### config.mk
export PLATFORM = asap7
export DESIGN_NAME = fetch_queue_stage_flat
export DESIGN_NICKNAME = d
export VERILOG_FILES = /design/src/rtl/fetch_queue_stage_pkg.sv /design/src/rtl/fetch_queue_stage_if.sv /design/src/rtl/fetch_queue_stage_fifo.sv /design/src/rtl/fetch_queue_stage.sv /design/src/flat_wrapper.sv
export SDC_FILE = /design/constraint.sdc
export NUM_CORES = 2
export LEC_CHECK = 0
export BUFFER_PORTS_ARGS = -buffer_cell BUFx2_ASAP7_75t_R
export CORE_ASPECT_RATIO = 1.5
export CORE_MARGIN = 1
export CORE_UTILIZATION = 45
export CORNER = WC
export CTS_BUF_LIST = BUFx4_ASAP7_75t_R
export DETAILED_ROUTE_END_ITERATION = 8
export PLACE_DENSITY = 0.62
export SYNTH_ARGS = -nofsm -noshare
export SYNTH_HDL_FRONTEND = slang
export SYNTH_SLANG_ARGS = --single-unit
### constraint.sdc
# times in ps, capacitances in fF
create_clock -name fs_i_clk -period 3370 [get_ports fs_i_clk]
set_input_delay 337 -clock fs_i_clk [delete_from_list [all_inputs] [get_ports fs_i_clk]]
set_output_delay 337 -clock fs_i_clk [all_outputs]
set_load 5 [all_outputs]
### src/rtl/fetch_queue_stage_pkg.sv
// rtl/fetch_queue_stage_pkg.sv - shared widths, entry type and PC helper for the fetch stage
package fetch_queue_stage_pkg;

  localparam int PC_WIDTH = 32;
  localparam int IWIDTH   = 32;
  localparam int PC_STEP  = 4;

  typedef logic [PC_WIDTH-1:0] pc_t;
  typedef logic [IWIDTH-1:0]   instr_t;

  typedef struct packed {
    pc_t    pc;
    instr_t instr;
  } fq_entry_t;

  function automatic pc_t next_pc(input pc_t pc);
    return pc + pc_t'(PC_STEP);
  endfunction

endpackage

### src/rtl/fetch_queue_stage_if.sv
// rtl/fetch_queue_stage_if.sv - redirect, instruction-memory and decode-slot signals of the fetch stage
interface fetch_queue_stage_if;
  import fetch_queue_stage_pkg::*;

  logic   fs_i_change_pc;
  pc_t    fs_i_alu_pc;
  logic   fs_i_fetch_queue;
  logic   fs_o_imem_req;
  pc_t    fs_o_imem_addr;
  logic   fs_i_imem_valid;
  instr_t fs_i_imem_data;
  logic   fs_i_stall;
  logic   fs_o_ce0;
  logic   fs_o_ce1;
  instr_t fs_o_instr0;
  instr_t fs_o_instr1;
  pc_t    fs_o_pc0;
  pc_t    fs_o_pc1;

  modport master (
    input  fs_i_change_pc, fs_i_alu_pc, fs_i_fetch_queue,
    input  fs_i_imem_valid, fs_i_imem_data, fs_i_stall,
    output fs_o_imem_req, fs_o_imem_addr,
    output fs_o_ce0, fs_o_ce1, fs_o_instr0, fs_o_instr1, fs_o_pc0, fs_o_pc1
  );

  modport slave (
    output fs_i_change_pc, fs_i_alu_pc, fs_i_fetch_queue,
    output fs_i_imem_valid, fs_i_imem_data, fs_i_stall,
    input  fs_o_imem_req, fs_o_imem_addr,
    input  fs_o_ce0, fs_o_ce1, fs_o_instr0, fs_o_instr1, fs_o_pc0, fs_o_pc1
  );

endinterface

### src/rtl/fetch_queue_stage_fifo.sv
// rtl/fetch_queue_stage_fifo.sv - circular {pc, instr} buffer, one push and up to two pops per cycle
module fetch_fifo
  import fetch_queue_stage_pkg::*;
#(
  parameter int DEPTH = 8,
  localparam int AW = $clog2(DEPTH),
  localparam int CW = AW + 1
) (
  input  logic          clk,
  input  logic          rst,
  input  logic          clear,
  input  logic          push,
  input  fq_entry_t     push_entry,
  input  logic [1:0]    pop_cnt,
  output logic [CW-1:0] count,
  output fq_entry_t     head0,
  output fq_entry_t     head1
);

  fq_entry_t     mem_q [DEPTH];
  fq_entry_t     mem_d [DEPTH];
  logic [AW-1:0] head_q, head_d;
  logic [AW-1:0] tail_q, tail_d;
  logic [CW-1:0] count_q, count_d;

  // The caller never pops more than count, nor pushes into a full buffer.
  always_comb begin
    mem_d   = mem_q;
    head_d  = head_q;
    tail_d  = tail_q;
    count_d = count_q;
    if (clear) begin
      head_d  = '0;
      tail_d  = '0;
      count_d = '0;
    end else begin
      if (push) begin
        mem_d[tail_q] = push_entry;
        tail_d        = tail_q + AW'(1);
      end
      head_d  = head_q + AW'(pop_cnt);
      count_d = count_q + CW'(push) - CW'(pop_cnt);
    end
  end

  always_ff @(posedge clk or posedge rst) begin
    if (rst) begin
      mem_q   <= '{default: '0};
      head_q  <= '0;
      tail_q  <= '0;
      count_q <= '0;
    end else begin
      mem_q   <= mem_d;
      head_q  <= head_d;
      tail_q  <= tail_d;
      count_q <= count_d;
    end
  end

  always_comb begin
    count = count_q;
    head0 = mem_q[head_q];
    head1 = mem_q[head_q + AW'(1)];
  end

endmodule

### src/rtl/fetch_queue_stage.sv
// rtl/fetch_queue_stage.sv - fetch PC, single-outstanding imem requests and dual-slot instruction queue
// Optional FETCH_PERF_CNT_EN adds saturating redirect and stall counters.
module fetch_queue_stage
  import fetch_queue_stage_pkg::*;
#(
  parameter int  QDEPTH   = 8,
  parameter pc_t RESET_PC = '0
) (
  input  logic                 fs_i_clk,
  input  logic                 fs_i_rst,
  fetch_queue_stage_if.master  fs
`ifdef FETCH_PERF_CNT_EN
  ,
  output logic [31:0]          fs_o_redirect_cnt,
  output logic [31:0]          fs_o_stall_cnt
`endif
);

  localparam int CW = $clog2(QDEPTH) + 1;

  pc_t           pc_q, pc_d;
  pc_t           req_addr_q, req_addr_d;
  logic          out_q, out_d;
  logic          drop_q, drop_d;
  logic          redirect;
  logic          req;
  logic          push;
  logic [1:0]    pop_cnt;
  fq_entry_t     push_entry;
  logic [CW-1:0] count;
  fq_entry_t     head0, head1;
  logic          ce0, ce1;

  fetch_fifo #(.DEPTH(QDEPTH)) u_fifo (
    .clk        (fs_i_clk),
    .rst        (fs_i_rst),
    .clear      (redirect),
    .push       (push),
    .push_entry (push_entry),
    .pop_cnt    (pop_cnt),
    .count      (count),
    .head0      (head0),
    .head1      (head1)
  );

  // A response arriving this cycle frees the outstanding slot, so a new request may go out alongside it.
  always_comb begin
    redirect = fs.fs_i_change_pc | fs.fs_i_fetch_queue;
    req      = !fs_i_rst && (!out_q || fs.fs_i_imem_valid)
               && ((count + CW'(out_q)) < CW'(QDEPTH)) && !redirect;
    push     = fs.fs_i_imem_valid && out_q && !drop_q && !redirect;
    if (redirect || fs.fs_i_stall) pop_cnt = 2'd0;
    else if (count >= CW'(2))      pop_cnt = 2'd2;
    else                           pop_cnt = {1'b0, count[0]};
    push_entry.pc    = req_addr_q;
    push_entry.instr = fs.fs_i_imem_data;

    pc_d       = pc_q;
    req_addr_d = req_addr_q;
    out_d      = out_q;
    drop_d     = drop_q;
    if (fs.fs_i_change_pc) begin
      pc_d = fs.fs_i_alu_pc;
    end else if (fs.fs_i_fetch_queue) begin
      if (count != '0) pc_d = head0.pc;
      else if (out_q)  pc_d = req_addr_q;
    end else if (req) begin
      pc_d = next_pc(pc_q);
    end
    // Only a response still in flight after the redirect needs dropping later.
    if (redirect && out_q && !fs.fs_i_imem_valid) drop_d = 1'b1;
    if (fs.fs_i_imem_valid && out_q) begin
      out_d  = 1'b0;
      drop_d = 1'b0;
    end
    if (req) begin
      out_d      = 1'b1;
      req_addr_d = pc_q;
    end
  end

  always_ff @(posedge fs_i_clk or posedge fs_i_rst) begin
    if (fs_i_rst) begin
      pc_q       <= RESET_PC;
      req_addr_q <= '0;
      out_q      <= 1'b0;
      drop_q     <= 1'b0;
    end else begin
      pc_q       <= pc_d;
      req_addr_q <= req_addr_d;
      out_q      <= out_d;
      drop_q     <= drop_d;
    end
  end

  always_comb begin
    ce0               = !fs_i_rst && !redirect && (count != '0);
    ce1               = !fs_i_rst && !redirect && (count >= CW'(2));
    fs.fs_o_imem_req  = req;
    fs.fs_o_imem_addr = fs_i_rst ? '0 : pc_q;
    fs.fs_o_ce0       = ce0;
    fs.fs_o_ce1       = ce1;
    fs.fs_o_pc0       = ce0 ? head0.pc    : '0;
    fs.fs_o_instr0    = ce0 ? head0.instr : '0;
    fs.fs_o_pc1       = ce1 ? head1.pc    : '0;
    fs.fs_o_instr1    = ce1 ? head1.instr : '0;
  end

`ifdef FETCH_PERF_CNT_EN
  logic [31:0] redirect_cnt_q, redirect_cnt_d;
  logic [31:0] stall_cnt_q, stall_cnt_d;

  always_comb begin
    redirect_cnt_d = redirect_cnt_q;
    stall_cnt_d    = stall_cnt_q;
    if (redirect && (redirect_cnt_q != '1))
      redirect_cnt_d = redirect_cnt_q + 32'd1;
    if (fs.fs_i_stall && (count != '0) && (stall_cnt_q != '1))
      stall_cnt_d = stall_cnt_q + 32'd1;
  end

  always_ff @(posedge fs_i_clk or posedge fs_i_rst) begin
    if (fs_i_rst) begin
      redirect_cnt_q <= '0;
      stall_cnt_q    <= '0;
    end else begin
      redirect_cnt_q <= redirect_cnt_d;
      stall_cnt_q    <= stall_cnt_d;
    end
  end

  assign fs_o_redirect_cnt = redirect_cnt_q;
  assign fs_o_stall_cnt    = stall_cnt_q;
`endif

endmodule
### src/flat_wrapper.sv
// flat-port wrapper written by rule: the top's interface ports become plain ports
module fetch_queue_stage_flat import fetch_queue_stage_pkg::*;
#(
  parameter int  QDEPTH   = 8,
  parameter pc_t RESET_PC = '0
)
  (fs_i_clk, fs_i_rst, fs_fs_i_change_pc, fs_fs_i_alu_pc, fs_fs_i_fetch_queue, fs_fs_i_imem_valid, fs_fs_i_imem_data, fs_fs_i_stall, fs_fs_o_imem_req, fs_fs_o_imem_addr, fs_fs_o_ce0, fs_fs_o_ce1, fs_fs_o_instr0, fs_fs_o_instr1, fs_fs_o_pc0, fs_fs_o_pc1);
  fetch_queue_stage_if fs_i ();
  input  logic fs_i_clk;
  input  logic fs_i_rst;
  input wire logic [$bits(fs_i.fs_i_change_pc)-1:0] fs_fs_i_change_pc;
  input wire logic [$bits(fs_i.fs_i_alu_pc)-1:0] fs_fs_i_alu_pc;
  input wire logic [$bits(fs_i.fs_i_fetch_queue)-1:0] fs_fs_i_fetch_queue;
  input wire logic [$bits(fs_i.fs_i_imem_valid)-1:0] fs_fs_i_imem_valid;
  input wire logic [$bits(fs_i.fs_i_imem_data)-1:0] fs_fs_i_imem_data;
  input wire logic [$bits(fs_i.fs_i_stall)-1:0] fs_fs_i_stall;
  output wire logic [$bits(fs_i.fs_o_imem_req)-1:0] fs_fs_o_imem_req;
  output wire logic [$bits(fs_i.fs_o_imem_addr)-1:0] fs_fs_o_imem_addr;
  output wire logic [$bits(fs_i.fs_o_ce0)-1:0] fs_fs_o_ce0;
  output wire logic [$bits(fs_i.fs_o_ce1)-1:0] fs_fs_o_ce1;
  output wire logic [$bits(fs_i.fs_o_instr0)-1:0] fs_fs_o_instr0;
  output wire logic [$bits(fs_i.fs_o_instr1)-1:0] fs_fs_o_instr1;
  output wire logic [$bits(fs_i.fs_o_pc0)-1:0] fs_fs_o_pc0;
  output wire logic [$bits(fs_i.fs_o_pc1)-1:0] fs_fs_o_pc1;
  assign fs_i.fs_i_change_pc = fs_fs_i_change_pc;
  assign fs_i.fs_i_alu_pc = fs_fs_i_alu_pc;
  assign fs_i.fs_i_fetch_queue = fs_fs_i_fetch_queue;
  assign fs_i.fs_i_imem_valid = fs_fs_i_imem_valid;
  assign fs_i.fs_i_imem_data = fs_fs_i_imem_data;
  assign fs_i.fs_i_stall = fs_fs_i_stall;
  assign fs_fs_o_imem_req = fs_i.fs_o_imem_req;
  assign fs_fs_o_imem_addr = fs_i.fs_o_imem_addr;
  assign fs_fs_o_ce0 = fs_i.fs_o_ce0;
  assign fs_fs_o_ce1 = fs_i.fs_o_ce1;
  assign fs_fs_o_instr0 = fs_i.fs_o_instr0;
  assign fs_fs_o_instr1 = fs_i.fs_o_instr1;
  assign fs_fs_o_pc0 = fs_i.fs_o_pc0;
  assign fs_fs_o_pc1 = fs_i.fs_o_pc1;
  fetch_queue_stage #(.QDEPTH(QDEPTH), .RESET_PC(RESET_PC)) u_core (.fs_i_clk(fs_i_clk), .fs_i_rst(fs_i_rst), .fs(fs_i));
endmodule
==> results_dict.tcl <==
set metrics [dict create \
    peakVddDrop_uv 222.9 \
    timing.slew.headroom_pct -1.234 \
    die_x_um 29.97 \
    worstPathRequired_ps 3033 \
    finalMaxSlewViolations 16 \
    place_congestion 0.5662 \
    powerDensity_nw_per_um2 631.5 \
    num_antenna_cells 0 \
    worst_pin_slew_ps 323.9 \
    synth_flop_cell "DFFASRHQNx1" \
    ys_seq_elements 588 \
    failed_checks "max-slew violations" \
    period_share_pct 42.88 \
    htreeDepth 3 \
    numCtsBuffers 102 \
    drt_iter0_drc 966 \
    overflow 0 \
    tns_ps 0 \
    crit_arrival_ps 1108 \
    wl_per_cell_um 3.114 \
    setup_viol 0 \
    routedLengthm2_um 5417 \
    clock_path_buffers 3 \
    insertion_delay_ps 172 \
    ioPinCount 233 \
    crit_type "flop to primary output" \
    timing.fmax_ghz 0.6920 \
    die_area_um2 1317 \
    post_cts_resized 0 \
    min_path_type "flop to flop" \
    cts.sinks 588 \
    yosys_warnings 1 \
    status "complete, but fails checks" \
    grt_pass1_wl_um 22000 \
    place_hpwl_um 9502 \
    synth.yosys.seq_area_share_pct 42.22 \
    wirelength_um 15240 \
    critPathMaxFanout 78 \
    port_buffers 232 \
    start_util_pct 45.19 \
    reg2reg_setup_slack_ps 2522 \
    end_kind "primary output" \
    nFillCells 6232 \
    die_y_um 43.95 \
    syn_inst 3856 \
    vias_per_cell 8.311 \
    avgSynthCellArea_um2 0.1369 \
    synthArstFlopShare_pct 100.0 \
    post-place-ws_ps 2034 \
    drive_above_1_share_pct 37.53 \
    via_count 40680 \
    finalClockSkew_ps 14.83 \
    postRouteAntennaNets 0 \
    path_clk_slew_ps 27 \
    core_um2 1168 \
    finalNetCount 4510 \
    hold_viol_final 0 \
    rsz0062_at_grt "no" \
    drc 0 \
    root_buffer "BUFx4" \
    dr_wl_m3_um 7570 \
    rows 155 \
    m4WireLength_um 1980 \
    yosysUniqueCellTypes 44 \
    setup_slack_ps 1925 \
    fin_crit_ps 1445 \
    grt_usage_pct 13.56 \
    area_growth_pct 8.914 \
    first_global_vias 34700 \
    cts_tree "built" \
    firstDrtPassIters 4 \
    ctsHoldBuffers 0 \
    syn-cell-area_um2 528.0 \
    max_cap_viol_count 0 \
    cts_setup_buffers 0 \
    startpoint_type "flop" \
    power_leakage_nw 6772 \
    grt_max_degree 94 \
]
path summary, 6_finish.rpt:
path                                            endpoint                     start  cells after the start
min in group asynchronous                u_core.pc_q[30]                  fs_i_rst                      2
worst max-delay path                     fs_fs_o_pc1[12]   u_core.u_fifo.head_q[1]                      9
max in group asynchronous       u_core.u_fifo.mem_q[265]                  fs_i_rst                      5
worst min register to register  u_core.u_fifo.mem_q[293]  u_core.u_fifo.mem_q[293]                      1
worst max register to register           u_core.pc_q[26]   u_core.u_fifo.head_q[1]                      9
worst min-delay path            u_core.u_fifo.mem_q[293]  u_core.u_fifo.mem_q[293]                      1
cell families (layout without fill, tap and decap cells):
| group | count (synthesis) | in the layout | share of synthesized area (%) |
|---|---|---|---|
| compound gates | 1375 | 1375 | 29.12 |
| simple gates | 1218 | 1218 | 20.30 |
| buf+inv | 661 | 724 | 7.947 |
| flops | 588 | 588 | 42.22 |
| xor+xnor | 12 | 12 | 0.3645 |
| fa+ha+maj | 1 | 1 | 0.03866 |
| other cells | 1 | 588 | 0.008284 |
Yosys cell counts (3+ instances only):
library cell | n | share of area, %
OA22x2 | 21 | 0.58
BUFx5 | 3 | 0.066
AO21x1 | 214 | 3.5
DFFASRHQNx1 | 588 | 42
AND2x2 | 289 | 4.8
INVx1 | 239 | 2.0
OR2x2 | 56 | 0.93
XNOR2x2 | 10 | 0.30
OR3x1 | 121 | 2.0
OAI21x1 | 23 | 0.51
BUFx2 | 408 | 5.6
AO32x1 | 22 | 0.49
AOI21x1 | 214 | 4.7
OA222x2 | 37 | 1.2
AO221x1 | 19 | 0.52
AOI211x1 | 22 | 0.73
OA21x2 | 486 | 9.4
AO222x2 | 22 | 0.73
NOR2x1 | 77 | 1.3
OR4x1 | 17 | 0.33
BUFx6f | 7 | 0.19
OAI22x1 | 12 | 0.33
NAND2x1 | 532 | 8.8
AO22x1 | 7 | 0.17
AND3x1 | 114 | 1.9
OA211x2 | 269 | 5.9
AOI22x1 | 4 | 0.11
layout make-up:
cell class | count | area [µm²] | area share, %
clock buffer | 154 | 15.72 | 2.733
inverter | 239 | 10.70 | 1.861
sequential | 588 | 222.9 | 38.76
tie | 588 | 25.72 | 4.472
multi-input combinational | 2606 | 263.1 | 45.75
tap | 388 | 11.31 | 1.967
clock inverter | 17 | 0.9914 | 0.1724
timing repair buffer | 314 | 24.63 | 4.282
through the flow:
step	cell area [µm²]	total power [mW]	hold slack [ps]	util (%)	std cells
after floorplan	553.7	0.2354	78.81	-	4443
after global placement	558.3	0.2404	81.30	47.79	4723
after detailed placement	558.3	0.2404	82.72	47.79	4723
after CTS	575.1	0.3630	82.56	49.22	4894
after global routing	575.1	0.3742	84.59	49.22	4894
final	575.1	0.3632	82.50	49.22	4894
sequential cells by signal, indices dropped and copies added (netlist names):
name and count:
u_core.pc_q 32, u_core.u_fifo.count 4, u_core.drop_q 1, u_core.u_fifo.tail_q 3, u_core.out_q 1, u_core.u_fifo.head_q 3, u_core.u_fifo.mem_q 512, u_core.req_addr_q 32
critical path: stages (launching register included):
cell         delay, ps
DFFASRHQNx1        105
BUFx5               99
BUFx5              130
OR2x2               70
AND2x2             100
OR2x2              132
BUFx2              104
OA211x2             60
AOI211x1            22
BUFx2               61
layer usage:
metal,vias to the layer above,global-route usage (%)
M7,-,0
M6,0,0
M1,13810,-
M2,23470,32.25
M3,3164,27.98
M5,2,2.222
M4,224,3.879
cells in the final DEF, fill, tap and decap left out, drive strengths merged, types with 10 or more instances in the layout:
master	instances
DFFASRHQN	588
TIEHI	588
NAND2	533
OA21	486
BUF	468
AND2	289
OA211	269
INV	256
AO21	214
AOI21	214
OR3	121
AND3	114
NOR2	77
OR2	58
OA222	37
OAI21	23
AOI211	22
AO222	22
AO32	22
OA22	21
AO221	19
OR4	18
OAI22	12
XNOR2	10
power by group:
part / switching, mW / internal (mW)
registers: 0.0176 / 0.147
clock network: 0.0605 / 0.0642
logic: 0.0334 / 0.0339
total: 0.112 / 0.245
Note: power is estimated with default switching activity, not from simulation.
